<file path="src/rtl/lo_puzzle_pkg.sv">
// Shared types and constants for the Lights Out puzzle stage.
package lo_puzzle_pkg;

  typedef enum logic [2:0] {IDLE, LOAD, PLAY, DONE, LOCK} lo_state_e;

  localparam logic [15:0] LO_DISP_DONE = 16'hCAFE;

  // Switch 0 mask lives in the low byte.
  localparam logic [63:0] LO_MASKS_8X8 = 64'hA4D2_EDB5_5AAD_164B;

  function automatic logic [4:0] popcount(input logic [15:0] v);
    logic [4:0] c;
    c = '0;
    for (int i = 0; i < 16; i++) c = c + 5'(v[i]);
    return c;
  endfunction

endpackage

</file>
<file path="src/rtl/lo_toggle_apply.sv">
// Combinational toggle stage: XORs the mask of every switch that flipped into the LED pattern.
module lo_toggle_apply
  import lo_puzzle_pkg::*;
#(
  parameter int               N     = 8,
  parameter logic [N*N-1:0]   MASKS = '0
) (
  input  logic [N-1:0] dip_sw,
  input  logic [N-1:0] dip_prev,
  input  logic [N-1:0] led_in,
  output logic [N-1:0] led_next,
  output logic [4:0]   toggle_cnt
);

  logic [N-1:0]          diff;
  logic [N-1:0][N-1:0]   term;
  logic [15:0]           diff16;

  assign diff = dip_sw ^ dip_prev;

  for (genvar i = 0; i < N; i++) begin : g_sw
    assign term[i] = diff[i] ? MASKS[i*N +: N] : '0;
  end

  always_comb begin
    led_next = led_in;
    for (int i = 0; i < N; i++) led_next = led_next ^ term[i];
  end

  always_comb begin
    diff16 = '0;
    diff16[N-1:0] = diff;
  end

  assign toggle_cnt = popcount(diff16);

endmodule

</file>
<file path="src/rtl/lights_out_puzzle_n.sv">
// N-switch Lights Out stage: toggles, edge-qualified submit, bounded retries, move counter.
// Optional move budget enabled by `define LO_MOVE_LIMIT_EN.
module lights_out_puzzle_n
  import lo_puzzle_pkg::*;
#(
  parameter int             N         = 8,
  parameter logic [N-1:0]   INIT_PAT  = N'(8'h2B),
  parameter logic [N-1:0]   TARGET    = '0,
  parameter logic [N*N-1:0] MASKS     = (N*N)'(LO_MASKS_8X8),
  parameter int             MAX_TRIES = 3,
  parameter int             MAX_MOVES = 32
) (
  input  logic          clk,
  input  logic          rst_n,
  input  logic          enable,
  input  logic [N-1:0]  dip_sw,
  input  logic          btn_submit,
  input  logic [15:0]   timer_data,
  output logic [31:0]   seg_data,
  output logic [N-1:0]  led_out,
  output logic [15:0]   move_cnt,
  output logic [3:0]    tries_left,
  output logic          wrong,
  output logic          clear,
  output logic          fail
);

  if (N < 2 || N > 16 || MAX_TRIES < 1 || MAX_TRIES > 15 ||
      MAX_MOVES < 1 || MAX_MOVES > 65535) begin : g_bad_param
    $error("lights_out_puzzle_n: parameter out of range");
  end

  lo_state_e     state;
  logic [N-1:0]  dip_prev;
  logic          sub_prev;
  logic [N-1:0]  led_next;
  logic [4:0]    toggle_cnt;
  logic [16:0]   mc_sum;
  logic [15:0]   mc_next;
  logic [15:0]   disp_moves;
  logic          submit;
  logic          limit_hit;

  lo_toggle_apply #(.N(N), .MASKS(MASKS)) u_toggle (
    .dip_sw     (dip_sw),
    .dip_prev   (dip_prev),
    .led_in     (led_out),
    .led_next   (led_next),
    .toggle_cnt (toggle_cnt)
  );

  assign mc_sum  = {1'b0, move_cnt} + 17'(toggle_cnt);
  assign mc_next = mc_sum[16] ? 16'hFFFF : mc_sum[15:0];
  assign submit  = btn_submit & ~sub_prev;

`ifdef LO_MOVE_LIMIT_EN
  // Only an actual move can exhaust the budget; the judged pattern is the post-move one.
  assign limit_hit  = (toggle_cnt != 5'd0) && (32'(mc_next) >= MAX_MOVES) && (led_next != TARGET);
  assign disp_moves = (32'(move_cnt) >= MAX_MOVES) ? 16'd0 : 16'(MAX_MOVES) - move_cnt;
`else
  assign limit_hit  = 1'b0;
  assign disp_moves = move_cnt;
`endif

  always_comb begin
    seg_data = '0;
    if (state == PLAY)      seg_data = {timer_data, disp_moves};
    else if (state == DONE) seg_data = {timer_data, LO_DISP_DONE};
  end

  always_ff @(posedge clk or negedge rst_n) begin
    if (!rst_n) begin
      state      <= IDLE;
      led_out    <= INIT_PAT;
      move_cnt   <= '0;
      tries_left <= 4'(MAX_TRIES);
      wrong      <= 1'b0;
      clear      <= 1'b0;
      fail       <= 1'b0;
      dip_prev   <= '0;
      sub_prev   <= 1'b0;
    end else begin
      wrong <= 1'b0;
      clear <= 1'b0;
      fail  <= 1'b0;
      if (!enable) begin
        state <= IDLE;
      end else begin
        case (state)
          IDLE: state <= LOAD;
          LOAD: begin
            led_out    <= INIT_PAT;
            dip_prev   <= dip_sw;
            move_cnt   <= '0;
            tries_left <= 4'(MAX_TRIES);
            sub_prev   <= btn_submit;
            state      <= PLAY;
          end
          PLAY: begin
            led_out  <= led_next;
            move_cnt <= mc_next;
            dip_prev <= dip_sw;
            sub_prev <= btn_submit;
            // Judge the pattern as it stood before this cycle's toggles.
            if (submit && led_out == TARGET) begin
              clear <= 1'b1;
              state <= DONE;
            end else if (submit && tries_left > 4'd1 && !limit_hit) begin
              tries_left <= tries_left - 4'd1;
              wrong      <= 1'b1;
            end else if (submit || limit_hit) begin
              fail  <= 1'b1;
              state <= LOCK;
              if (submit) tries_left <= (tries_left > 4'd1) ? tries_left - 4'd1 : 4'd0;
            end
          end
          default: ;
        endcase
      end
    end
  end

endmodule

</file>
<file path="config.mk">
export PLATFORM = asap7
export DESIGN_NAME = lights_out_puzzle_n
export DESIGN_NICKNAME = d
export VERILOG_FILES = /design/src/rtl/lo_puzzle_pkg.sv /design/src/rtl/lo_toggle_apply.sv /design/src/rtl/lights_out_puzzle_n.sv
export SDC_FILE = /design/constraint.sdc
export NUM_CORES = 1
export LEC_CHECK = 0
export BUFFER_PORTS_ARGS = -buffer_cell BUFx2_ASAP7_75t_R
export CORE_MARGIN = 1.2
export CORE_UTILIZATION = 25
export CORNER = TC
export CTS_CLUSTER_DIAMETER = 8
export CTS_CLUSTER_SIZE = 14
export DETAILED_ROUTE_END_ITERATION = 8
export HOLD_SLACK_MARGIN = 6.0
export SLEW_MARGIN = 20
export SYNTH_ARGS = -nofsm -noshare
export SYNTH_HDL_FRONTEND = slang
export SYNTH_SLANG_ARGS = --single-unit
</file>
<file path="constraint.sdc">
# times in ps, capacitances in fF
create_clock -name clk -period 960 [get_ports clk]
set_input_delay 48 -clock clk [delete_from_list [all_inputs] [get_ports clk]]
set_output_delay 48 -clock clk [all_outputs]
set_load 2 [all_outputs]
</file>
==> impl_results.md, run 1 <==
* Worst VDD drop at 2030 uV
* WL/cell at 1.96 um
* Final HPWL DP at 867 um
* CP startpoint kind: flop
* Max-Cap Viols at 0
* Antenna cell count at 0
* CP Class: reg -> reg
* DRT Wirelength at 1.12 mm
* Width of the die at 16.1 um
* Ys Warns at 1
* Starting DRT DRC Count at 88
* Post-synthesis sequential area ratio at 0.349
* Post-route DRC at 0
* Post-place setup slack at 137 ps
* Sink Count at 43
* Clock root cell: BUFx4
* Core ar. at 184 sq um
* I/O Pins at 91
* Cts hold-fix bufs at 0
* Fillers at 890
* LEAKAGE at 44.6 nW
* Avg Vias per Cell at 6.46
* Post-synth top area share at 0.349
* CP Data Required Time at 1016 ps
* Via count of the routed design at 3701
* Largest area contributor in the netlist: DFFASRHQNx1
* Largest family of logic cells by synthesized area: compound AO/OA/AOI/OAI gates
* Worst EP arrival at 879 ps
* Crit path cell chain: XNOR2x2 -> XNOR2x2 -> FAx1 -> FAx1 -> FAx1 -> INVx1 -> FAx1 -> FAx1 -> NAND2x1 -> OR5x1 -> OA211x2 -> OR4x2 -> AND3x2 -> AO32x1 -> AO32x1
* Pins Over Slew Limit at 0
* Worst-Margin Slew at 209 ps
* Largest net degree at the start of global routing at 44
* Worst Path Max Fanout at 16
* Vias in the first global route at 3467
* Compound-gate portion of the synthesized area at 0.231
* Final clock skew at 3.57 ps
* Adder-cell area share of the yosys netlist at 0.0291
* Initial Utilization at 0.254
* Status: finished clean
* Reg2Reg Launch Point: dip_prev[1]
* Worst setup startpoint: dip_prev[1]
* Setup tns final at 0 ps
* First-pass GRT wire length at 1.77 mm
* Cell count after synthesis at 350
* Critical Path End Type: flop
* Max Freq at 1210 MHz
* Synth Register Bits at 43
* GRT Util Overall at 0.0524
* M4 WL at 93 um
* WHS at 8.06 ps
* Maximum clock path buffer count at 2
* CTS clk-pin slew, worst paths at 27 ps
* Simple-gate portion of the synthesized area at 0.213
* WL M3 at 522 um
* Total setup buffers inserted after CTS at 0
* Syn avg cell area at 0.133 sq um
* Final Hold Vio Count at 0
* Cell Area, Synth at 46.7 sq um
* Fin crit period at 823 ps
* Unique masters post-synth at 36
* Gr ovfl total at 0
* Setup ws final at 137 ps
* Cell mode on critical path: FAx1
* CTS tree: done
* Die ar. at 258 sq um
* Worst skew pair latency at 59 ps
* WL M2 at 433 um
* Worst hold path type: in -> reg
* Slew headroom at 0.348
* Ranking of synthesized cells by area: DFFASRHQNx1 35%, XNOR2x2 6.9%, OA21x2 5.7%, AND3x1 5.3%, AO21x1 4.9%
* CP max stage cell: FAx1
* Resized Gates After CTS at 0
* RSZ-0062 raised after global routing: false
* Top delay family on crit path: adder cells
* Placer Congestion at 0.530
* # port buffers at 90
* HP Start: dip_sw[3]
* Final period util at 0.857
* # setup viols final at 0
* Final nets at 506
* Share of layout cells above drive strength 1 at 0.400
* Row cnt at 50
* Max stage delay on crit path at 92 ps
* Clock buffer count from CTS at 5
* Post-synthesis xor/xnor area fraction at 0.103
* Worst path bufs/invs at 1
* TritonRoute pass-1 iters at 3
* Die Span Y at 16.1 um
* H-Tree Depth at 2
* Area Overhead vs Synth at 23.4%
* Final ANT Viol Nets at 0
* Pwr Density at 6780 nW/um^2
[final timing paths]
check                                      to  slack (ps)  cells after the start
worst max-delay path              move_cnt[4]         137                     15
worst min-delay path              dip_prev[3]           8                      2
worst max register to register    move_cnt[4]         137                     15
worst min register to register  tries_left[3]          60                      1
max in group asynchronous          led_out[5]         843                      1
min in group asynchronous         move_cnt[8]          23                      1
[power breakdown]
part           switching, mW  internal [mW]  total (mW)
Combinational          0.147          0.141       0.288
Clock                 0.0197         0.0148      0.0345
Sequential            0.0122         0.0555      0.0678
Total                  0.179          0.211       0.390
[cells in the final DEF (no fill, tap or decap), types with 12 or more instances in the layout]
master and count:
AO32x1 18, OAI21x1 15, NAND2x1 12, INVx1 41, TIEHIx1 43, BUFx2 92
OA21x2 26, AO21x1 26, NOR2x1 18, DFFASRHQNx1 43, XNOR2x2 20, AND2x2 19
AND3x1 28
[per-stage QoR]
step           cell area [sq um]  total power [mW]  utilization  std cells
5_1_grt                     57.6             0.407        0.313        573
2_1_floorplan               48.5             0.326            -        392
6_report                    57.6             0.390        0.313        573
3_5_place_dp                56.5             0.357        0.308        563
4_1_cts                     57.4             0.392        0.313        571
3_3_place_gp                56.5             0.355        0.308        563
[layout make-up]
cell class,instances,area (sq um),area share
Sequential cell,43,16.3,0.283
Tap cell,100,2.92,0.0507
Timing Repair Buffer,93,6.79,0.118
Inverter,43,1.91,0.0332
Tie cell,43,1.88,0.0327
Clock inverter,2,0.175,0.00304
Clock buffer,6,0.714,0.0124
Multi-Input combinational cell,243,26.9,0.467
[metal layers]
layer,GRT usage,part of all wire
M4,0.0176,0.083
M5,0.0225,0.066
M7,0,0
M2,0.116,0.39
M6,0,0
M3,0.101,0.46
[registers in the layout, summed over array words and instances (netlist names)]
name and cells:
fail 1, led_out 8, sub_prev 1, wrong 1, clear 1, dip_prev 8
state 3, tries_left 4, move_cnt 16
[cell families (layout without fill, tap and decap cells)]
family / after synthesis / count (layout)
buffers and inverters: 63 / 144
adder cells (fa/ha/maj): 7 / 7
XOR/XNOR: 30 / 30
AO/OA/AOI/OAI: 99 / 99
other: 1 / 43
AND/OR/NAND/NOR: 107 / 107
flip-flops: 43 / 43
[cell usage after synthesis (all sizes together)]
| cell | n |
|---|---|
| AO221 | 3 |
| TIEHI | 1 |
| NAND2 | 12 |
| AO32 | 18 |
| DFFASRHQN | 43 |
| AND3 | 29 |
| NOR3 | 2 |
| NAND3 | 2 |
| OR5 | 2 |
| OA21 | 26 |
| XOR2 | 10 |
| FA | 6 |
| OA211 | 4 |
| AO22 | 1 |
| AOI22 | 1 |
| OR4 | 3 |
| AOI21 | 2 |
| XNOR2 | 20 |
| AND4 | 9 |
| AOI211 | 1 |
| AO21 | 26 |
| AND2 | 19 |
| OA31 | 1 |
| OR3 | 8 |
| MAJ | 1 |
| NOR2 | 18 |
| INV | 43 |
| OAI21 | 15 |
| OA222 | 1 |
| BUF | 20 |
| AND5 | 1 |
| OR2 | 2 |
No activity file was read; power rests on OpenSTA's default activity.
==> run 2: changes to the inputs <==
ABC_AREA = 1   (was default)
TNS_END_PERCENT = 1   (was default)
==> run 2 against run 1 <==
Register-to-register slack gained 98 ps; utilization grew 0.070 points; count of clock-buffer cells in the layout is the same; largest cell class unchanged; largest power group unchanged; highest routed layer unchanged.
==> impl_results.md, run 2 <==
* Worst VDD drop at 2390 uV (was 2030 uV)
* Ys Warns at 1 (unchanged)
* Pins Over Slew Limit at 0 (unchanged)
* CP Class: reg -> reg (unchanged)
* Reg2Reg Depth at 15 (unchanged)
* LEAKAGE at 47.6 nW (was 44.6 nW)
* Final period util at 0.755 (was 0.857)
* Crit path cell chain: XNOR2x1 -> XOR2x2 -> FAx1 -> FAx1 -> FAx1 -> INVx1 -> FAx1 -> FAx1 -> INVx1 -> OAI21x1 -> OAI21x1 -> NAND2x1 -> OR2x2 -> AOI21x1 -> OAI21x1 (was XNOR2x2 -> XNOR2x2 -> FAx1 -> FAx1 -> FAx1 -> INVx1 -> FAx1 -> FAx1 -> NAND2x1 -> OR5x1 -> OA211x2 -> OR4x2 -> AND3x2 -> AO32x1 -> AO32x1)
* Max Freq at 1380 MHz (was 1210 MHz)
* First-pass GRT wire length at 1.84 mm (was 1.77 mm)
* Slew headroom at 0.519 (was 0.348)
* Fin crit period at 725 ps (was 823 ps)
* RR Endpoint: move_cnt[9] (was move_cnt[4])
* Final Cell Area at 62.9 sq um (was 57.6 sq um)
* Final instance count without filler cells at 623 (was 573)
* Vias in the first global route at 3510 (was 3467)
* DP Area at 61.6 sq um (was 56.5 sq um)
* Max-Cap Viols at 0 (unchanged)
* Largest net degree at the start of global routing at 44 (unchanged)
* I/O Pins at 91 (unchanged)
* Post-synthesis sequential area ratio at 0.317 (was 0.349)
* Reg2Reg Launch Point: dip_prev[1] (unchanged)
* Unique masters post-synth at 36 (unchanged)
* Max reg flops at 16 (unchanged)
* Post-synth top area share at 0.317 (was 0.349)
* WL/cell at 1.87 um (was 1.96 um)
* Initial Utilization at 0.257 (was 0.254)
* Die Span Y at 16.7 um (was 16.1 um)
* CTS tree: done (unchanged)
* Share of layout cells above drive strength 1 at 0.370 (was 0.400)
* # setup viols final at 0 (unchanged)
* Largest reg by FF count: move_cnt (unchanged)
* Clock root cell: BUFx4 (unchanged)
* Predominant post-synthesis flop cell: DFFASRHQNx1 (unchanged)
* Post-route DRC at 0 (unchanged)
* Worst-Margin Slew at 154 ps (was 209 ps)
* Commonest cells in the netlist: 58 x INVx1, 43 x DFFASRHQNx1, 39 x XOR2x2, 32 x NOR2x1 (was 43 x DFFASRHQNx1, 41 x INVx1, 28 x AND3x1, 26 x AO21x1, 26 x OA21x2)
* Critical Path End Type: flop (unchanged)
* Fillers at 948 (was 890)
* RSZ-0062 raised after global routing: false (unchanged)
* Avg Vias per Cell at 6.10 (was 6.46)
* Ranking of synthesized cells by area: DFFASRHQNx1 32%, XOR2x2 12%, OAI21x1 5.9%, NOR2x1 5.4%, INVx1 4.9% (was DFFASRHQNx1 35%, XNOR2x2 6.9%, OA21x2 5.7%, AND3x1 5.3%, AO21x1 4.9%)
* WHS at 11.1 ps (was 8.06 ps)
* Area Overhead vs Synth at 22.3% (was 23.4%)
* Max stage delay on crit path at 95 ps (was 92 ps)
* Most common cell after layout, fill and taps aside: BUFx2 (unchanged)
* Row cnt at 52 (was 50)
* Total setup buffers inserted after CTS at 0 (unchanged)
* Syn avg cell area at 0.132 sq um (was 0.133 sq um)
* CP Data Required Time at 1000 ps (was 1016 ps)
* Worst EP arrival at 765 ps (was 879 ps)
* Final nets at 552 (was 506)
* Cell count after synthesis at 388 (was 350)
* Synth async-reset ratio at 1.00 (unchanged)
* Cell Area, Synth at 51.4 sq um (was 46.7 sq um)
* Register area at 16.3 sq um (unchanged)
* # port buffers at 90 (unchanged)
* Synth Register Bits at 43 (unchanged)
* Starting DRT DRC Count at 71 (was 88)
* Final HPWL DP at 928 um (was 867 um)
* Via count of the routed design at 3802 (was 3701)
* Pwr Density at 7470 nW/um^2 (was 6780 nW/um^2)
* Status: finished clean (unchanged)
* Placer Congestion at 0.541 (was 0.530)
* Maximum clock path buffer count at 2 (unchanged)
* CP max stage cell: FAx1 (unchanged)
* CP startpoint kind: flop (unchanged)
* Worst Path Max Fanout at 9 (was 16)
* CTS clk-pin slew, worst paths at 27 ps (about the same)
* Worst hold path type: in -> reg (unchanged)
* R2R setup slack at 235 ps (was 137 ps)
* Multi-input logic area at 31.1 sq um (was 26.9 sq um)
* Cell mode on critical path: FAx1 (unchanged)
* TritonRoute pass-1 iters at 3 (unchanged)
* Core ar. at 200 sq um (was 184 sq um)
* Hold path cells at 2 (unchanged)
* GRT Util Overall at 0.0506 (was 0.0524)
* DRT Wirelength at 1.17 mm (was 1.12 mm)
* HP Start: dip_sw[4] (was dip_sw[3])
* Setup tns final at 0 ps (unchanged)
* Pwr Total at 469 uW (was 390 uW)
* Dominant cell by count in the synthesized netlist: INVx1 (was DFFASRHQNx1)
* Final ANT Viol Nets at 0 (unchanged)
* Clock buffer count from CTS at 5 (unchanged)
* Antenna cell count at 0 (unchanged)
* Sink Count at 43 (unchanged)
* H-Tree Depth at 2 (unchanged)
* Biggest regs: move_cnt x16, dip_prev x8, led_out x8 (unchanged)
* Gr ovfl total at 0 (unchanged)
* Placed cell count at 610 (was 563)
* Largest area contributor in the netlist: DFFASRHQNx1 (unchanged)
* Commonest cells after routing, fill and taps aside: 95 x BUFx2, 58 x INVx1, 43 x DFFASRHQNx1, 43 x TIEHIx1, 39 x XOR2x2 (was 92 x BUFx2, 43 x DFFASRHQNx1, 43 x TIEHIx1)
* Hold Crit Endpoint: dip_prev[4] (was dip_prev[3])
* Worst skew pair latency at 61 ps (was 59 ps)
* Width of the die at 16.7 um (was 16.1 um)
* Die ar. at 280 sq um (was 258 sq um)
* Final clock skew at 4.87 ps (was 3.57 ps)
* Final Hold Vio Count at 0 (unchanged)
-- run 2: cell types whose count changed after synthesis, sizes merged, moves of 6 or more --
cell   change
XOR2      +29
AO32      -14
AND4       -7
NAND2     +14
OAI21     +11
INV       +16
AOI21     +12
OR3        -6
OA21      -10
XNOR2     -13
NOR2      +15
-- run 2: cell families (layout without fill, tap and decap cells) --
logic type	count (synthesis)	after routing	synth area share
buffers and inverters	74	163	0.0760
adder cells (fa/ha/maj)	7	7	0.0264
other	1	43	0.000851
AND/OR/NAND/NOR	119	119	0.226
XOR/XNOR	46	46	0.144
AO/OA/AOI/OAI	98	98	0.210
flip-flops	43	43	0.317
-- run 2: report_power, final --
| part | leakage, nW | switching, mW | internal [mW] | total [mW] |
|---|---|---|---|---|
| Sequential | 6.81 | 0.0157 | 0.0599 | 0.0756 |
| Combinational | 39.7 | 0.188 | 0.171 | 0.359 |
| Clock | 1.11 | 0.0199 | 0.0149 | 0.0348 |
-- run 2: metrics by stage --
step / utilization / setup WS, ps
global placement: 0.308 / 253
CTS: 0.313 / 233
floorplan: - / 280
global route: 0.314 / 205
finish: 0.314 / 235
detailed placement: 0.308 / 238
-- run 2: layer usage --
metal	wire, um	vias up	part of all wire	GRT usage
M1	-	1461	-	-
M2	462	2145	0.40	0.109
M3	584	148	0.50	0.105
M4	82	48	0.070	0.0182
M5	38	0	0.033	0.0138
M6	0	0	0	0
M7	0	-	0	0
-- run 2: how the worst max path moves through the flow --
| stage | slack, ps | cells after the start | from | endpoint |
|---|---|---|---|---|
| after detailed placement | 238 | 15 | dip_prev[1] | move_cnt[9] |
| after global placement | 253 | 15 | dip_prev[1] | move_cnt[9] |
| final | 235 | 15 | dip_prev[1] | move_cnt[9] |
| after floorplan | 280 | 15 | dip_prev[1] | move_cnt[10] |
| after global routing | 205 | 15 | dip_prev[1] | move_cnt[9] |
| after CTS | 233 | 14 | dip_prev[1] | move_cnt[2] |
-- run 2: cell type report --
type | instances | area share
repair buffers | 96 | 0.112
inverters | 59 | 0.0413
clock inverters | 2 | 0.00278
well taps | 104 | 0.0482
tie cells | 43 | 0.0299
flip-flops and latches | 43 | 0.259
clock buffers | 6 | 0.0114
multi-input cells | 270 | 0.495
-- run 2: timing repair --
item,CTS,global route
hold buffers,3,2
hold endpoints to repair,3,2
resized for setup,0,0
-- run 2: critical path, delay by kind of cell, from the launching register on --
family	cells	cell delay, ps
xor+xnor	2	86
simple gates	2	66
buf+inv	2	49
flops	1	77
compound gates	4	80
fa+ha+maj	5	342
==> run 3: changes to the inputs <==
clock period = 620 ps   (was 960 ps; I/O delays follow)
==> run 3 against run 2 <==
The run now ends with negative setup slack unresolved; routed wire length is 1.9% higher; hold slack got worse by 1.4 ps; global-route usage grew 0.16 points; fmax grew 13%; die area unchanged; utilization up 1.0 points; critical path type unchanged; largest cell class unchanged.
==> impl_results.md, run 3 (synthesis results as in run 2) <==
* Worst Path Max Fanout at 3 (was 9)
* First-pass GRT wire length at 1.91 mm (was 1.84 mm)
* Clock root cell: BUFx4 (unchanged)
* R2R setup slack at -20 ps (was 235 ps)
* Final ANT Viol Nets at 0 (unchanged)
* Reg2Reg Depth at 17 (was 15)
* Final period util at 1.03 (was 0.755)
* Placer Congestion at 0.516 (was 0.541)
* Die ar. at 280 sq um (unchanged)
* Setup tns final at -233 ps (was 0 ps)
* Final HPWL DP at 939 um (was 928 um)
* Fillers at 977 (was 948)
* Worst EP arrival at 684 ps (was 765 ps)
* RR Endpoint: move_cnt[11] (was move_cnt[9])
* Share of layout cells above drive strength 1 at 0.401 (was 0.370)
* LEAKAGE at 50.0 nW (was 47.6 nW)
* Max-Cap Viols at 0 (unchanged)
* CP Class: reg -> reg (unchanged)
* Antenna cell count at 0 (unchanged)
* Starting DRT DRC Count at 56 (was 71)
* Worst hold path type: in -> reg (unchanged)
* Post-route DRC at 0 (unchanged)
* TritonRoute pass-1 iters at 2 (was 3)
* Post-place setup slack at -48.4 ps (was 238 ps)
* WL/cell at 1.83 um (was 1.87 um)
* CP Capture Point: move_cnt[11] (was move_cnt[9])
* I/O Pins at 91 (unchanged)
* # setup viols final at 16 (was 0)
* Final clock skew at 3.93 ps (was 4.87 ps)
* Setup ws final at -20.4 ps (was 235 ps)
* Die Span Y at 16.7 um (unchanged)
* Clock buffer count from CTS at 5 (unchanged)
* Worst-Margin Slew at 151 ps (was 154 ps)
* Pins Over Slew Limit at 0 (unchanged)
* Sink Count at 43 (unchanged)
* Via count of the routed design at 3885 (was 3802)
* Worst VDD drop at 3180 uV (was 2390 uV)
* Avg Vias per Cell at 6.00 (was 6.10)
* Most common cell after layout, fill and taps aside: BUFx2 (unchanged)
* Max reg flops at 16 (unchanged)
* Core ar. at 200 sq um (unchanged)
* Pwr Total at 751 uW (was 469 uW)
* Area Overhead vs Synth at 26.3% (was 22.3%)
* Pwr Density at 11600 nW/um^2 (was 7470 nW/um^2)
* Final Cell Area at 64.9 sq um (was 62.9 sq um)
* Maximum clock path buffer count at 2 (unchanged)
* Initial Utilization at 0.257 (unchanged)
* Final Hold Vio Count at 0 (unchanged)
* Violated checks: negative setup slack
* Row cnt at 52 (unchanged)
* Commonest cells after routing, fill and taps aside: 103 x BUFx2, 58 x INVx1, 43 x DFFASRHQNx1, 43 x TIEHIx1, 39 x XOR2x2 (was 95 x BUFx2, 58 x INVx1, 43 x DFFASRHQNx1, 43 x TIEHIx1, 39 x XOR2x2)
* Vias in the first global route at 3745 (was 3510)
* Final nets at 577 (was 552)
* Max Freq at 1560 MHz (was 1380 MHz)
* CP startpoint kind: flop (unchanged)
* CTS clk-pin slew, worst paths at 28 ps (was 27 ps)
* GRT Util Overall at 0.0522 (was 0.0506)
* CP Data Required Time at 664 ps (was 1000 ps)
* Fin util at 0.324 (was 0.314)
* # port buffers at 90 (unchanged)
* Worst skew pair latency at 60 ps (was 61 ps)
* Status: finished, violations left (was finished clean)
* RSZ-0062 raised after global routing: true (was false)
* Slew headroom at 0.529 (was 0.519)
* Fin crit period at 640 ps (was 725 ps)
* H-Tree Depth at 2 (unchanged)
* Gr ovfl total at 0 (unchanged)
* DRT Wirelength at 1.19 mm (was 1.17 mm)
* Critical Path End Type: flop (unchanged)
* Width of the die at 16.7 um (unchanged)
* Worst setup startpoint: dip_prev[1] (unchanged)
* HP Start: dip_sw[0] (was dip_sw[4])
* Biggest regs: move_cnt x16, dip_prev x8, led_out x8 (unchanged)
* Largest reg by FF count: move_cnt (unchanged)
* CTS tree: done (unchanged)
* Reg2Reg Launch Point: dip_prev[1] (unchanged)
* Largest net degree at the start of global routing at 44 (unchanged)
* DP Area at 62.8 sq um (was 61.6 sq um)
run 3: routing by layer:
| metal | routed length, um | vias up | GRT usage |
|---|---|---|---|
| M5 | 29 | 0 | 0.0126 |
| M1 | - | 1511 | - |
| M4 | 95 | 44 | 0.0148 |
| M7 | 0 | - | 0 |
| M6 | 0 | 0 | 0 |
| M3 | 600 | 186 | 0.110 |
| M2 | 464 | 2144 | 0.115 |
run 3: report_power, final:
part | switching, mW | internal, mW
Sequential | 0.0221 | 0.0926
Clock | 0.0327 | 0.0175
Combinational | 0.296 | 0.290
run 3: cell type report:
| cell class | instances | area, sq um | share of cell area |
|---|---|---|---|
| Tie cell | 43 | 1.88 | 0.0290 |
| Sequential cell | 43 | 16.3 | 0.251 |
| Clock inverter | 3 | 0.292 | 0.00449 |
| Inverter | 59 | 2.60 | 0.0400 |
| Timing Repair Buffer | 121 | 9.08 | 0.140 |
| Multi-Input combinational cell | 270 | 31.2 | 0.481 |
| Clock buffer | 5 | 0.510 | 0.00786 |
| Tap cell | 104 | 3.03 | 0.0467 |
run 3: how the worst min path moves through the flow:
stage / cells after the start / slack, ps / endpoint
global route: 3 / 7 / dip_prev[4]
floorplan: 0 / 4 / led_out[0]
global placement: 2 / 57 / sub_prev
finish: 3 / 10 / dip_prev[0]
CTS: 2 / 6 / dip_prev[4]
detailed placement: 2 / 58 / sub_prev
run 3: through the flow:
stage	hold slack, ps	std cells
final	9.78	648
after global routing	6.71	648
after CTS	6.03	647
after detailed placement	57.7	624
after global placement	57.4	624
after floorplan	4.33	430
run 3: timing repair:
action	CTS	global route
hold endpoints to repair	7	2
setup endpoints to repair	16	16
setup buffers	3	0
gates resized for setup	0	1
pin swaps	6	5
hold buffers	12	1
run 3: worst max-delay path: stages (launching register included):
cell         delay (ps)
DFFASRHQNx1          71
XNOR2x1              30
XOR2x2               41
FAx1                 65
FAx1                 84
FAx1                 32
INVx1                25
FAx1                 60
FAx1                 36
BUFx3                31
FAx1                 22
INVx1                26
MAJx2                35
NOR2x2               14
NOR2x1               13
OAI21x1              17
AOI21x1              11
INVx1                12
